==> config.mk <==
export PLATFORM = ihp-sg13g2
export DESIGN_NAME = game_ctrl_flat
export DESIGN_NICKNAME = d
export VERILOG_FILES = /design/src/rtl/game_pkg.sv /design/src/rtl/game_ctrl_if.sv /design/src/rtl/try_timer.sv /design/src/rtl/game_ctrl.sv /design/src/flat_wrapper.sv
export SDC_FILE = /design/constraint.sdc
export NUM_CORES = 1
export LEC_CHECK = 0
export BUFFER_PORTS_ARGS = -buffer_cell sg13g2_buf_2
export CAP_MARGIN = 25
export CORE_AREA = 22 22 85 88
export CTS_CLUSTER_SIZE = 4
export DETAILED_ROUTE_END_ITERATION = 10
export DIE_AREA = 0 0 107 110
export MAX_ROUTING_LAYER = Metal4
export PLACE_DENSITY = 0.66
export SETUP_SLACK_MARGIN = 0.05
export SYNTH_ARGS = -nofsm -noshare
export SYNTH_HDL_FRONTEND = slang
export SYNTH_SLANG_ARGS = --single-unit
==> constraint.sdc <==
create_clock -name clka -period 0.9 [get_ports clka]
set_input_delay 0 -clock clka [delete_from_list [all_inputs] [get_ports clka]]
set_output_delay 0 -clock clka [all_outputs]
set_load 0.01 [all_outputs]
==> src/rtl/game_pkg.sv <==
// rtl/game_pkg.sv - shared types and widths for the 1A2B game sequencer
//
// Contents:
//   game_state_t : 3-bit FSM state, encodings are visible on game_ctrl.state
//   DIGITS       : digits per secret/guess
//   SCORE_W      : width of an A or B score (0..DIGITS)
//   TRIES_W      : width of the try counter
package game_pkg;

  typedef enum logic [2:0] {
    S_IDLE  = 3'd0,
    S_CLR   = 3'd1,
    S_GEN   = 3'd2,
    S_READY = 3'd3,
    S_LOAD  = 3'd4,
    S_CHECK = 3'd5,
    S_WIN   = 3'd6,
    S_LOSE  = 3'd7
  } game_state_t;

  localparam int DIGITS  = 4;
  localparam int SCORE_W = $clog2(DIGITS + 1);
  localparam int TRIES_W = 4;

endpackage

==> src/rtl/game_ctrl_if.sv <==
// rtl/game_ctrl_if.sv - controller <-> guess datapath signal bundle
//
// Signals:
//   dp_reset       : clear pulse to the datapath
//   save_test      : secret-generation enable
//   dp_load        : guess-capture strobe
//   dp_valid       : secret complete
//   dp_input_error : current guess has repeated digits
//   dp_same        : guess equals secret
//   Anum / Bnum    : A and B scores of the captured guess
// Modports:
//   master : the game controller
//   slave  : the guess datapath
interface game_dp_if;
  import game_pkg::*;

  logic               dp_reset;
  logic               save_test;
  logic               dp_load;
  logic               dp_valid;
  logic               dp_input_error;
  logic               dp_same;
  logic [SCORE_W-1:0] Anum;
  logic [SCORE_W-1:0] Bnum;

  modport master (
    output dp_reset, save_test, dp_load,
    input  dp_valid, dp_input_error, dp_same, Anum, Bnum
  );

  modport slave (
    input  dp_reset, save_test, dp_load,
    output dp_valid, dp_input_error, dp_same, Anum, Bnum
  );

endinterface

==> src/rtl/try_timer.sv <==
// rtl/try_timer.sv - idle counter for the READY state with clear and expiry
//
// Ports:
//   clk_i    : clock, rising edge
//   rst_i    : synchronous active-high reset
//   run_i    : count while high; counter is held at 0 while low
//   clr_i    : restart the count from 0
//   expire_o : high in the cycle the count reaches CYCLES-1 while running
// The counter returns to 0 after an expiry so the next window is a full one.
module try_timer #(
  parameter int CYCLES = 8
) (
  input  logic clk_i,
  input  logic rst_i,
  input  logic run_i,
  input  logic clr_i,
  output logic expire_o
);

  localparam int CW = (CYCLES > 2) ? $clog2(CYCLES) : 1;

  logic [CW-1:0] count_q, count_d;

  assign expire_o = run_i && (count_q == CW'(CYCLES - 1));

  always_comb begin
    count_d = count_q + CW'(1);
    if (!run_i || clr_i || expire_o) begin
      count_d = '0;
    end
  end

  always_ff @(posedge clk_i) begin
    if (rst_i) begin
      count_q <= '0;
    end else begin
      count_q <= count_d;
    end
  end

endmodule

==> src/rtl/game_ctrl.sv <==
// rtl/game_ctrl.sv - game sequencer for the 1A2B number-guessing datapath
//
// Optional feature macro: GAME_CTRL_TIMEOUT_EN (READY idle timeout costs a try)
//
// Ports:
//   clka, reset          : clock and synchronous active-high reset
//   start                : pulse, begin a new game from IDLE/WIN/LOSE
//   guess_submit         : pulse, guess present on datapath inputs
//   dp (master)          : datapath strobes out, status and scores in
//   state                : current FSM state encoding
//   tries                : guesses consumed this game
//   last_A, last_B       : scores of the last checked guess
//   result_valid         : pulse when last_A/last_B update
//   err_pulse            : pulse when a guess is rejected
//   win, lose            : levels while in WIN / LOSE
//   timeout_pulse        : pulse when a READY timeout expires
module game_ctrl
  import game_pkg::*;
#(
  parameter int MAX_TRIES      = 10,
  parameter int TIMEOUT_CYCLES = 1_000_000
) (
  input  logic               clka,
  input  logic               reset,
  input  logic               start,
  input  logic               guess_submit,
  game_dp_if.master          dp,
  output logic [2:0]         state,
  output logic [TRIES_W-1:0] tries,
  output logic [SCORE_W-1:0] last_A,
  output logic [SCORE_W-1:0] last_B,
  output logic               result_valid,
  output logic               err_pulse,
  output logic               win,
  output logic               lose,
  output logic               timeout_pulse
);

  game_state_t        state_q, state_d;
  logic [TRIES_W-1:0] tries_q, tries_d;
  logic [SCORE_W-1:0] last_a_q, last_a_d;
  logic [SCORE_W-1:0] last_b_q, last_b_d;
  logic               result_q, result_d;
  logic               err_q, err_d;
  logic               tmo_q, tmo_d;

  logic               timeout_take;
  logic [TRIES_W-1:0] tries_inc;
  logic               last_try;

  // Increment that never wraps past MAX_TRIES.
  assign tries_inc = (tries_q >= TRIES_W'(MAX_TRIES)) ? tries_q : tries_q + TRIES_W'(1);
  // True when the try being consumed now is the final one allowed.
  assign last_try  = ({1'b0, tries_q} + 5'd1) == 5'(MAX_TRIES);

`ifdef GAME_CTRL_TIMEOUT_EN
  logic tmr_expire;

  try_timer #(
    .CYCLES (TIMEOUT_CYCLES)
  ) u_try_timer (
    .clk_i    (clka),
    .rst_i    (reset),
    .run_i    (state_q == S_READY),
    .clr_i    (guess_submit),
    .expire_o (tmr_expire)
  );

  // A submit on the expiry cycle takes precedence over the timeout.
  assign timeout_take = tmr_expire && !guess_submit;
`else
  logic unused_timeout_cfg;

  assign unused_timeout_cfg = (TIMEOUT_CYCLES < 2);
  assign timeout_take       = 1'b0;
`endif

  always_comb begin
    state_d  = state_q;
    tries_d  = tries_q;
    last_a_d = last_a_q;
    last_b_d = last_b_q;
    result_d = 1'b0;
    err_d    = 1'b0;
    tmo_d    = 1'b0;

    case (state_q)
      S_IDLE: begin
        if (start) state_d = S_CLR;
      end
      S_CLR: begin
        tries_d  = '0;
        last_a_d = '0;
        last_b_d = '0;
        state_d  = S_GEN;
      end
      S_GEN: begin
        if (dp.dp_valid) state_d = S_READY;
      end
      S_READY: begin
        if (guess_submit) begin
          if (dp.dp_input_error) err_d = 1'b1;
          else                   state_d = S_LOAD;
        end else if (timeout_take) begin
          tmo_d    = 1'b1;
          tries_d  = tries_inc;
          last_a_d = '0;
          last_b_d = '0;
          if (last_try) state_d = S_LOSE;
        end
      end
      S_LOAD: begin
        state_d = S_CHECK;
      end
      S_CHECK: begin
        last_a_d = dp.Anum;
        last_b_d = dp.Bnum;
        tries_d  = tries_inc;
        result_d = 1'b1;
        if (dp.dp_same)     state_d = S_WIN;
        else if (last_try)  state_d = S_LOSE;
        else                state_d = S_READY;
      end
      S_WIN, S_LOSE: begin
        if (start) state_d = S_CLR;
      end
      default: state_d = S_IDLE;
    endcase
  end

  always_ff @(posedge clka) begin
    if (reset) begin
      state_q  <= S_IDLE;
      tries_q  <= '0;
      last_a_q <= '0;
      last_b_q <= '0;
      result_q <= 1'b0;
      err_q    <= 1'b0;
      tmo_q    <= 1'b0;
    end else begin
      state_q  <= state_d;
      tries_q  <= tries_d;
      last_a_q <= last_a_d;
      last_b_q <= last_b_d;
      result_q <= result_d;
      err_q    <= err_d;
      tmo_q    <= tmo_d;
    end
  end

  // Datapath strobes are pure state decodes so each lasts exactly one state.
  assign dp.dp_reset  = (state_q == S_CLR);
  assign dp.save_test = (state_q == S_GEN);
  assign dp.dp_load   = (state_q == S_LOAD);

  assign state         = state_q;
  assign tries         = tries_q;
  assign last_A        = last_a_q;
  assign last_B        = last_b_q;
  assign result_valid  = result_q;
  assign err_pulse     = err_q;
  assign win           = (state_q == S_WIN);
  assign lose          = (state_q == S_LOSE);
  assign timeout_pulse = tmo_q;

endmodule

==> src/flat_wrapper.sv <==
// flat-port wrapper written by rule: the top's interface ports become plain ports
module game_ctrl_flat import game_pkg::*;
#(
  parameter int MAX_TRIES      = 10,
  parameter int TIMEOUT_CYCLES = 1_000_000
)
  (clka, reset, start, guess_submit, state, tries, last_A, last_B, result_valid, err_pulse, win, lose, timeout_pulse, dp_dp_reset, dp_save_test, dp_dp_load, dp_dp_valid, dp_dp_input_error, dp_dp_same, dp_Anum, dp_Bnum);
  game_dp_if dp_i ();
  input  logic clka;
  input  logic reset;
  input  logic start;
  input  logic guess_submit;
  output logic [2:0] state;
  output logic [TRIES_W-1:0] tries;
  output logic [SCORE_W-1:0] last_A;
  output logic [SCORE_W-1:0] last_B;
  output logic result_valid;
  output logic err_pulse;
  output logic win;
  output logic lose;
  output logic timeout_pulse;
  output wire logic [$bits(dp_i.dp_reset)-1:0] dp_dp_reset;
  output wire logic [$bits(dp_i.save_test)-1:0] dp_save_test;
  output wire logic [$bits(dp_i.dp_load)-1:0] dp_dp_load;
  input wire logic [$bits(dp_i.dp_valid)-1:0] dp_dp_valid;
  input wire logic [$bits(dp_i.dp_input_error)-1:0] dp_dp_input_error;
  input wire logic [$bits(dp_i.dp_same)-1:0] dp_dp_same;
  input wire logic [$bits(dp_i.Anum)-1:0] dp_Anum;
  input wire logic [$bits(dp_i.Bnum)-1:0] dp_Bnum;
  assign dp_dp_reset = dp_i.dp_reset;
  assign dp_save_test = dp_i.save_test;
  assign dp_dp_load = dp_i.dp_load;
  assign dp_i.dp_valid = dp_dp_valid;
  assign dp_i.dp_input_error = dp_dp_input_error;
  assign dp_i.dp_same = dp_dp_same;
  assign dp_i.Anum = dp_Anum;
  assign dp_i.Bnum = dp_Bnum;
  game_ctrl #(.MAX_TRIES(MAX_TRIES), .TIMEOUT_CYCLES(TIMEOUT_CYCLES)) u_core (.clka(clka), .reset(reset), .start(start), .guess_submit(guess_submit), .dp(dp_i), .state(state), .tries(tries), .last_A(last_A), .last_B(last_B), .result_valid(result_valid), .err_pulse(err_pulse), .win(win), .lose(lose), .timeout_pulse(timeout_pulse));
endmodule
==> results.md, run 1 <==
* WL per Instance at 20.9 um
* Antenna violations before repair at 0
* Sequential-to-total area share from yosys stat at 47.4%
* Gr usage total at 5.69%
* Final #Nets at 177
* IO buf count at 32
* Flop pwr share at 65.9%
* Max_slew headroom at 93.8%
* Number of remaining DRC errors at 0
* Dpl cell area at 1870 um^2
* CP required at 0.97 ns
* CP max FO at 8
* # rows at 17
* Startpoint types: flop
* Final worst path period share at 95.7%
* RSZ-0062 raised after global routing: true
* Power per Cell Area at 652 nW/um^2
* Fmax achieved at 1160 MHz
* TritonRoute pass-1 iters at 4
* Share of cells above drive strength 1 at 31.5%
* Slew of the pin with the lowest slew margin at 0.155 ns
* Ys flop type: dfrbpq_1
* Drt first-iter violations at 69
* Global-route wire length before repair at 5.10 mm
* Tap Count at 0
* Sw power at 260 uW
* Root Buffer: buf_2
* Cell count after synthesis at 91
* Comb pwr share at 12.7%
* Post-Layout Inst Area at 2160 um^2
* Core Area at 4040 um^2
* CTS tree: built
* Post-Syn Area per Cell at 17.0 um^2
* Reg clk slew, reported paths at 0.06 ns
* Via Count at 826
* Pins Over Slew Limit at 0
* Die height at 110 um
* GPL Wtd Cong at 0.631
* Final Hold Fails at 0
* Max H-tree Level at 2
* Worst hold path class: in2reg
* I/O pin cnt at 34
* Internal at 1150 uW
* MaxCap Viol Count at 0
* Grt total ovfl at 0
* Routed Antenna Nets at 0
* Final setup violation count at 0
* Synth warnings at 1
* Sw Share at 18.5%
* Via density per instance at 5.01
* Pleak at 0.126 uW
* Max Root-Sink Buffers at 2
* Most common cell in the netlist: dfrbpq_1
* Max-fanout violation count at 0
* Clk_skew at 0.0147 ns
* Crit Path Class: reg2reg
* Pin count of the biggest net entering global routing at 9
* Post-DP HPWL at 2.64 mm
* Synth area leader: dfrbpq_1
* Tmin final at 0.861 ns
* Die Width at 107 um
* Ranking of synthesized cells by area: dfrbpq_1, buf_16, a21oi_1
* N_diodes at 0
* Maximum vdd drop at 3.93 mV
* Power share of the clock group at 21.4%
* Total Power at 1410 uW
* Starting Density at 38.3%
* Synth cell count leaders: dfrbpq_1, a21oi_1, nand2_1, nand3_1, nor3_1
* Cell area after synthesis at 1550 um^2
* Die area at 11,800 um^2
* FF+latch count, synth at 15
* Top cell type's share of synthesized area at 47.4%
* Clock Latency Late Sink at 0.18 ns
* CTS Buf Count at 5
* Syn-to-layout area delta at 39.1%
* Vias in the first global route at 832
* Critical Path AT at 0.93 ns
* Netlist cell types at 30
* Detailed Route WL at 3.45 mm
* Outcome: finished clean
* Clock sinks at 15
* Kind of end point of the critical path: flop
through the flow:
stage	setup WS [ns]	utilization [%]	hold WS [ns]	setup TNS, ns	std cells
floorplan	0.0741	-	0.0905	0	105
global placement	0.0840	46.2	0.162	0	139
detailed placement	0.0634	46.2	0.165	0	139
CTS	0.0528	51.1	0.00576	0	155
global route	-0.0107	53.3	0.00552	-0.0194	165
finish	0.0388	53.3	0.0163	0	165
layout make-up:
| class | instances | area [um^2] |
|---|---|---|
| clock buffers | 7 | 59.9 |
| repair buffers | 59 | 566 |
| multi-input cells | 65 | 653 |
| clock inverters | 1 | 5.44 |
| flip-flops and latches | 15 | 744 |
| tie cells | 16 | 116 |
| inverters | 2 | 10.9 |
| fillers | 251 | 1890 |
what timing repair did:
| item | 4_1_cts | 5_1_grt |
|---|---|---|
| resized for setup | 1 | 7 |
| setup buffers | 0 | 10 |
| pin swaps | 0 | 4 |
| endpoints found under the hold margin | 7 | 0 |
| endpoints found under the setup margin | 1 | 14 |
| hold buffers | 8 | 0 |
worst max-delay path, cell delays in order (launching register included):
cell      delay [ns]
dfrbpq_2        0.22
nand2b_2        0.18
buf_1           0.11
a21oi_2         0.07
mux2_1          0.16
cell usage in the layout, fill, tap and decap left out, types with 2 or more instances in the layout:
cell type / instances
a21o_1: 3
a21oi_1: 9
a221oi_1: 2
and3_1: 2
buf_1: 17
buf_2: 41
dfrbpq_1: 10
dfrbpq_2: 5
dlygate4sd3_1: 8
inv_1: 3
nand2_1: 9
nand2b_1: 3
nand3_1: 9
nand3b_1: 2
nor2_1: 3
nor2b_1: 3
nor3_1: 7
nor3_2: 2
or2_1: 2
tiehi: 15
cells by family (layout without fill, tap and decap cells):
kind of cell	count (synthesis)	in the layout	synth area share, %
xor gates and xnor gates	1	1	0.937
buffers and inverters	9	69	9.95
AOI/OAI and AO/OA	15	15	10.5
and+or+nand+nor	48	48	29.0
DFF	15	15	47.4
muxes	1	1	1.17
other	2	16	0.937
per-layer routing:
| metal | vias up | share of wire [%] | track usage (%) | wire (um) |
|---|---|---|---|---|
| Metal1 | 453 | - | - | - |
| Metal2 | 360 | 53 | 9.84 | 1840 |
| Metal3 | 13 | 46 | 6.88 | 1580 |
| Metal4 | 0 | 0.96 | 0 | 33 |
| Metal5 | - | 0 | - | 0 |
worst paths after layout:
path                     from  slack [ns]                to  cells after the start
max           u_core.state[1]        0.04   u_core.tries[0]                      4
min                dp_Bnum[1]        0.02  u_core.last_B[1]                      3
max reg2reg   u_core.state[1]        0.04   u_core.tries[0]                      4
min reg2reg  u_core.last_B[2]        0.30  u_core.last_B[2]                      2
sequential cells by signal (all words and copies together), names as in the netlist:
signal / count
u_core.err_pulse: 1
u_core.last_A: 3
u_core.last_B: 3
u_core.result_valid: 1
u_core.state: 3
u_core.tries: 4
power groups by stage:
stage | clock network (uW) | logic (uW) | registers [uW]
finish | 300 | 179 | 926
global route | 335 | 195 | 926
CTS | 308 | 159 | 926
detailed placement | 0 | 137 | 941
global placement | 0 | 136 | 940
floorplan | 0 | 124 | 939
Power figures use the tool's default switching activity.
==> run 2: changes to the inputs <==
--- a/config.mk
+++ b/config.mk
@@ -5,6 +5,7 @@
 export SDC_FILE = /design/constraint.sdc
 export NUM_CORES = 1
 export LEC_CHECK = 0
+export ABC_AREA = 1
 export BUFFER_PORTS_ARGS = -buffer_cell sg13g2_buf_2
 export CAP_MARGIN = 25
 export CORE_AREA = 22 22 85 88
@@ -12,7 +13,6 @@
 export DETAILED_ROUTE_END_ITERATION = 10
 export DIE_AREA = 0 0 107 110
 export MAX_ROUTING_LAYER = Metal4
-export PLACE_DENSITY = 0.66
 export SETUP_SLACK_MARGIN = 0.05
 export SYNTH_ARGS = -nofsm -noshare
 export SYNTH_HDL_FRONTEND = slang
==> run 2 against run 1 <==
The run now ends with negative setup slack unresolved. Clock skew increased by 0.0042 ns. Final area grew 9.7%. Critical endpoint is now u_core.state[2]. Sequential power increased by 21%. Worst hold slack improved by 0.012 ns. Power rose by 68%. Non-clock buffer count is the same. First-iteration DRC count down 7.2%. Setup slack worse by 0.052 ns. Core utilization rose by 5.2 points. Register-to-register slack lost 0.05 ns.
==> results.md, run 2 <==
* Tmin final at 0.913 ns (+0.0518 ns)
* Kind of end point of the critical path: flop
* Detailed Route WL at 3.74 mm (+8.4%)
* Final setup violation count at 1 (+1)
* Number of remaining DRC errors at 0 (unchanged)
* Fmax achieved at 1100 MHz (-5.7%)
* Hold Slack at 0.0281 ns (+0.0118 ns)
* Global-route wire length before repair at 5.67 mm (+11%)
* Most frequent CP cell: nand2_2
* Via Count at 873 (+5.7%)
* Synth warnings at 1 (unchanged)
* Final Hold Fails at 0 (unchanged)
* Most common cell after layout, fill and taps aside: buf_2
* CP max-delay cell: dfrbpq_2
* Top sig layer: Metal4
* # rows at 17 (unchanged)
* Root Buffer: buf_2
* Worst path cell trace: nand3_1 > nor2b_2 > nor2_2 > nand2_2 > nand2_2 > nand2_2 > nor2b_2
* Synth cell count leaders: inv_1, dfrbpq_1, nand3_1
* Post-DP HPWL at 2.73 mm (+3.6%)
* Tap Count at 0 (unchanged)
* Final WS setup at -0.0130 ns (-0.0518 ns)
* Crit-path leading delay family: simple AND/OR/NAND/NOR gates
* Max-fanout violation count at 0 (unchanged)
* CP max FO at 6 (-2)
* Grt total ovfl at 0 (unchanged)
* MaxCap Viol Count at 0 (unchanged)
* CP required at 0.97 ns (about the same)
* Crit Path Class: reg2reg
* CTS Buf Count at 5 (unchanged)
* Sequential-to-total area share from yosys stat at 48.5% (+1.1 points)
* Failing checks: negative setup slack
* Clock Latency Late Sink at 0.20 ns (+0.02 ns)
* Syn-to-layout area delta at 56.0%
* Ranking of synthesized cells by area: dfrbpq_1, nand3_1, nand2_1
* Pleak at 0.114 uW (-9.0%)
* Netlist cell types at 19 (-37%)
* N_diodes at 0 (unchanged)
* Via density per instance at 4.59 (-8.2%)
* Die Width at 107 um (unchanged)
* Share of cells above drive strength 1 at 39.5% (+8.0 points)
* Slew of the pin with the lowest slew margin at 0.173 ns (+0.0184 ns)
* Routed Antenna Nets at 0 (unchanged)
* Ys flop type: dfrbpq_1
* Register area at 740 um^2 (-0.49%)
* WL per Instance at 19.7 um (-5.9%)
* Core Area at 4040 um^2 (unchanged)
* GPL Wtd Cong at 0.603 (-4.5%)
* Maximum vdd drop at 11.2 mV (+190%)
* WP buf/inv at 0 (-1)
* Die area at 11,800 um^2 (unchanged)
* Final #Nets at 202 (+14%)
* IO buf count at 32 (unchanged)
* RSZ-0062 raised after global routing: true
* Metal3 Routed Length at 1.35 mm (-15%)
* Worst hold path class: in2reg
* Starting Density at 37.5% (-0.85 points)
* Max Root-Sink Buffers at 2 (unchanged)
* FF+latch count, synth at 15 (unchanged)
* Critical Path AT at 0.99 ns (+0.06 ns)
* Power per Cell Area at 999 nW/um^2 (+53%)
* Cell area after synthesis at 1520 um^2 (-2.2%)
* Synth area leader: dfrbpq_1
* Commonest cells after routing, fill and taps aside: buf_2, inv_1, buf_1
* Most common cell in the netlist: inv_1
* CP peak stage delay at 0.24 ns (+0.02 ns)
* Top cell type's share of synthesized area at 48.5% (+1.1 points)
* Area of the multi-input gates at 709 um^2 (+8.6%)
* Vias in the first global route at 917 (+10%)
* Cell count after synthesis at 110 (+21%)
* Die height at 110 um (unchanged)
* Gr usage total at 6.40% (+0.71 points)
* Metal4 wire length at 57 um (+73%)
* I/O pin cnt at 34 (unchanged)
* Clock sinks at 15 (unchanged)
* Drt first-iter violations at 64 (-7.2%)
* Outcome: complete, but fails checks
* CTS tree: built
* Reg clk slew, reported paths at 0.07 ns (about the same)
* Max_slew headroom at 93.1% (-0.73 points)
* Pin count of the biggest net entering global routing at 8 (-1)
* Startpoint types: flop
* Reg2reg path depth at 7 (+3)
* Filler Cell Count at 251 (unchanged)
* Place WS at -0.0251 ns (-0.0886 ns)
* Metal2 WL at 2.33 mm (+27%)
* Hold Path Depth at 4 (+1)
* Post-Syn Area per Cell at 13.8 um^2 (-19%)
* Largest register FFs at 4 (unchanged)
* Final worst path period share at 101% (+5.8 points)
* Pins Over Slew Limit at 0 (unchanged)
* Antenna violations before repair at 0 (unchanged)
* Clk_skew at 0.0188 ns (+0.00416 ns)
* TritonRoute pass-1 iters at 4 (unchanged)
* Critical path depth at 7 (+3)
* Max H-tree Level at 2 (unchanged)
## run 2: cell types whose count changed after synthesis, moves of 5 or more
cell     previous run  this run
inv_1               2        18
nor2_1              3        13
nand2_2             0         6
nand3_1             9        15
o21ai_1             0         6
nand2_1             9        14
## run 2: path summary, 6_finish.rpt
path	from	to	slack (ns)
worst min register to register	u_core.last_B[2]	u_core.last_B[2]	0.30
worst max register to register	u_core.state[1]	u_core.state[2]	-0.01
worst max-delay path	u_core.state[1]	u_core.state[2]	-0.01
worst min-delay path	reset	u_core.tries[2]	0.03
## run 2: routing by layer
metal	vias up	GRT usage, %
Metal1	498	-
Metal2	360	13.1
Metal3	15	6.15
Metal4	0	0
Metal5	-	-
## run 2: final cells by class
type | instances | area share (%)
clock buffers | 7 | 2.53
clock inverters | 1 | 0.230
inverters | 20 | 5.53
multi-input cells | 72 | 30.0
flip-flops and latches | 15 | 31.3
tie cells | 16 | 4.91
repair buffers | 59 | 25.5
## run 2: cell families (layout without fill, tap and decap cells)
kind of cell    count (synthesis)  count (layout)  share of synthesized area (%)
simple gates                   61              61                           35.1
buf+inv                        21              87                           8.86
flops                          15              15                           48.5
compound gates                 11              11                           6.59
other cells                     2              16                          0.958
## run 2: power by group
group / switching (uW) / total [uW] / internal (uW)
registers: 88.4 / 1120 / 1030
clock network: 172 / 310 / 138
logic: 486 / 931 / 446
total: 746 / 2360 / 1620
## run 2: worst reg2reg max path: cells and delay by family, from the launching register on
| kind | cells | stage delay, ns |
|---|---|---|
| simple gates | 7 | 0.54 |
| flops | 1 | 0.24 |
## run 2: repair_timing
| action | in CTS | in global routing |
|---|---|---|
| setup buffers | 9 | 6 |
| endpoints found under the hold margin | 9 | 0 |
| setup endpoints to repair | 12 | 17 |
| cloned | 0 | 0 |
| hold buffers | 9 | 0 |
| pin swaps | 9 | 10 |
| resized for setup | 10 | 14 |
## run 2: per-stage QoR
stage | std cells | util (%) | total power, uW | setup TNS (ns) | instance area [um^2]
5_1_grt | 190 | 58.5 | 2510 | -0.420 | 2360
2_1_floorplan | 124 | - | 1560 | 0 | 1620
3_3_place_gp | 161 | 48.2 | 1810 | 0 | 1950
6_report | 190 | 58.5 | 2360 | -0.0130 | 2360
4_1_cts | 187 | 56.4 | 2280 | -0.00715 | 2280
3_5_place_dp | 161 | 48.2 | 1830 | -0.0384 | 1950
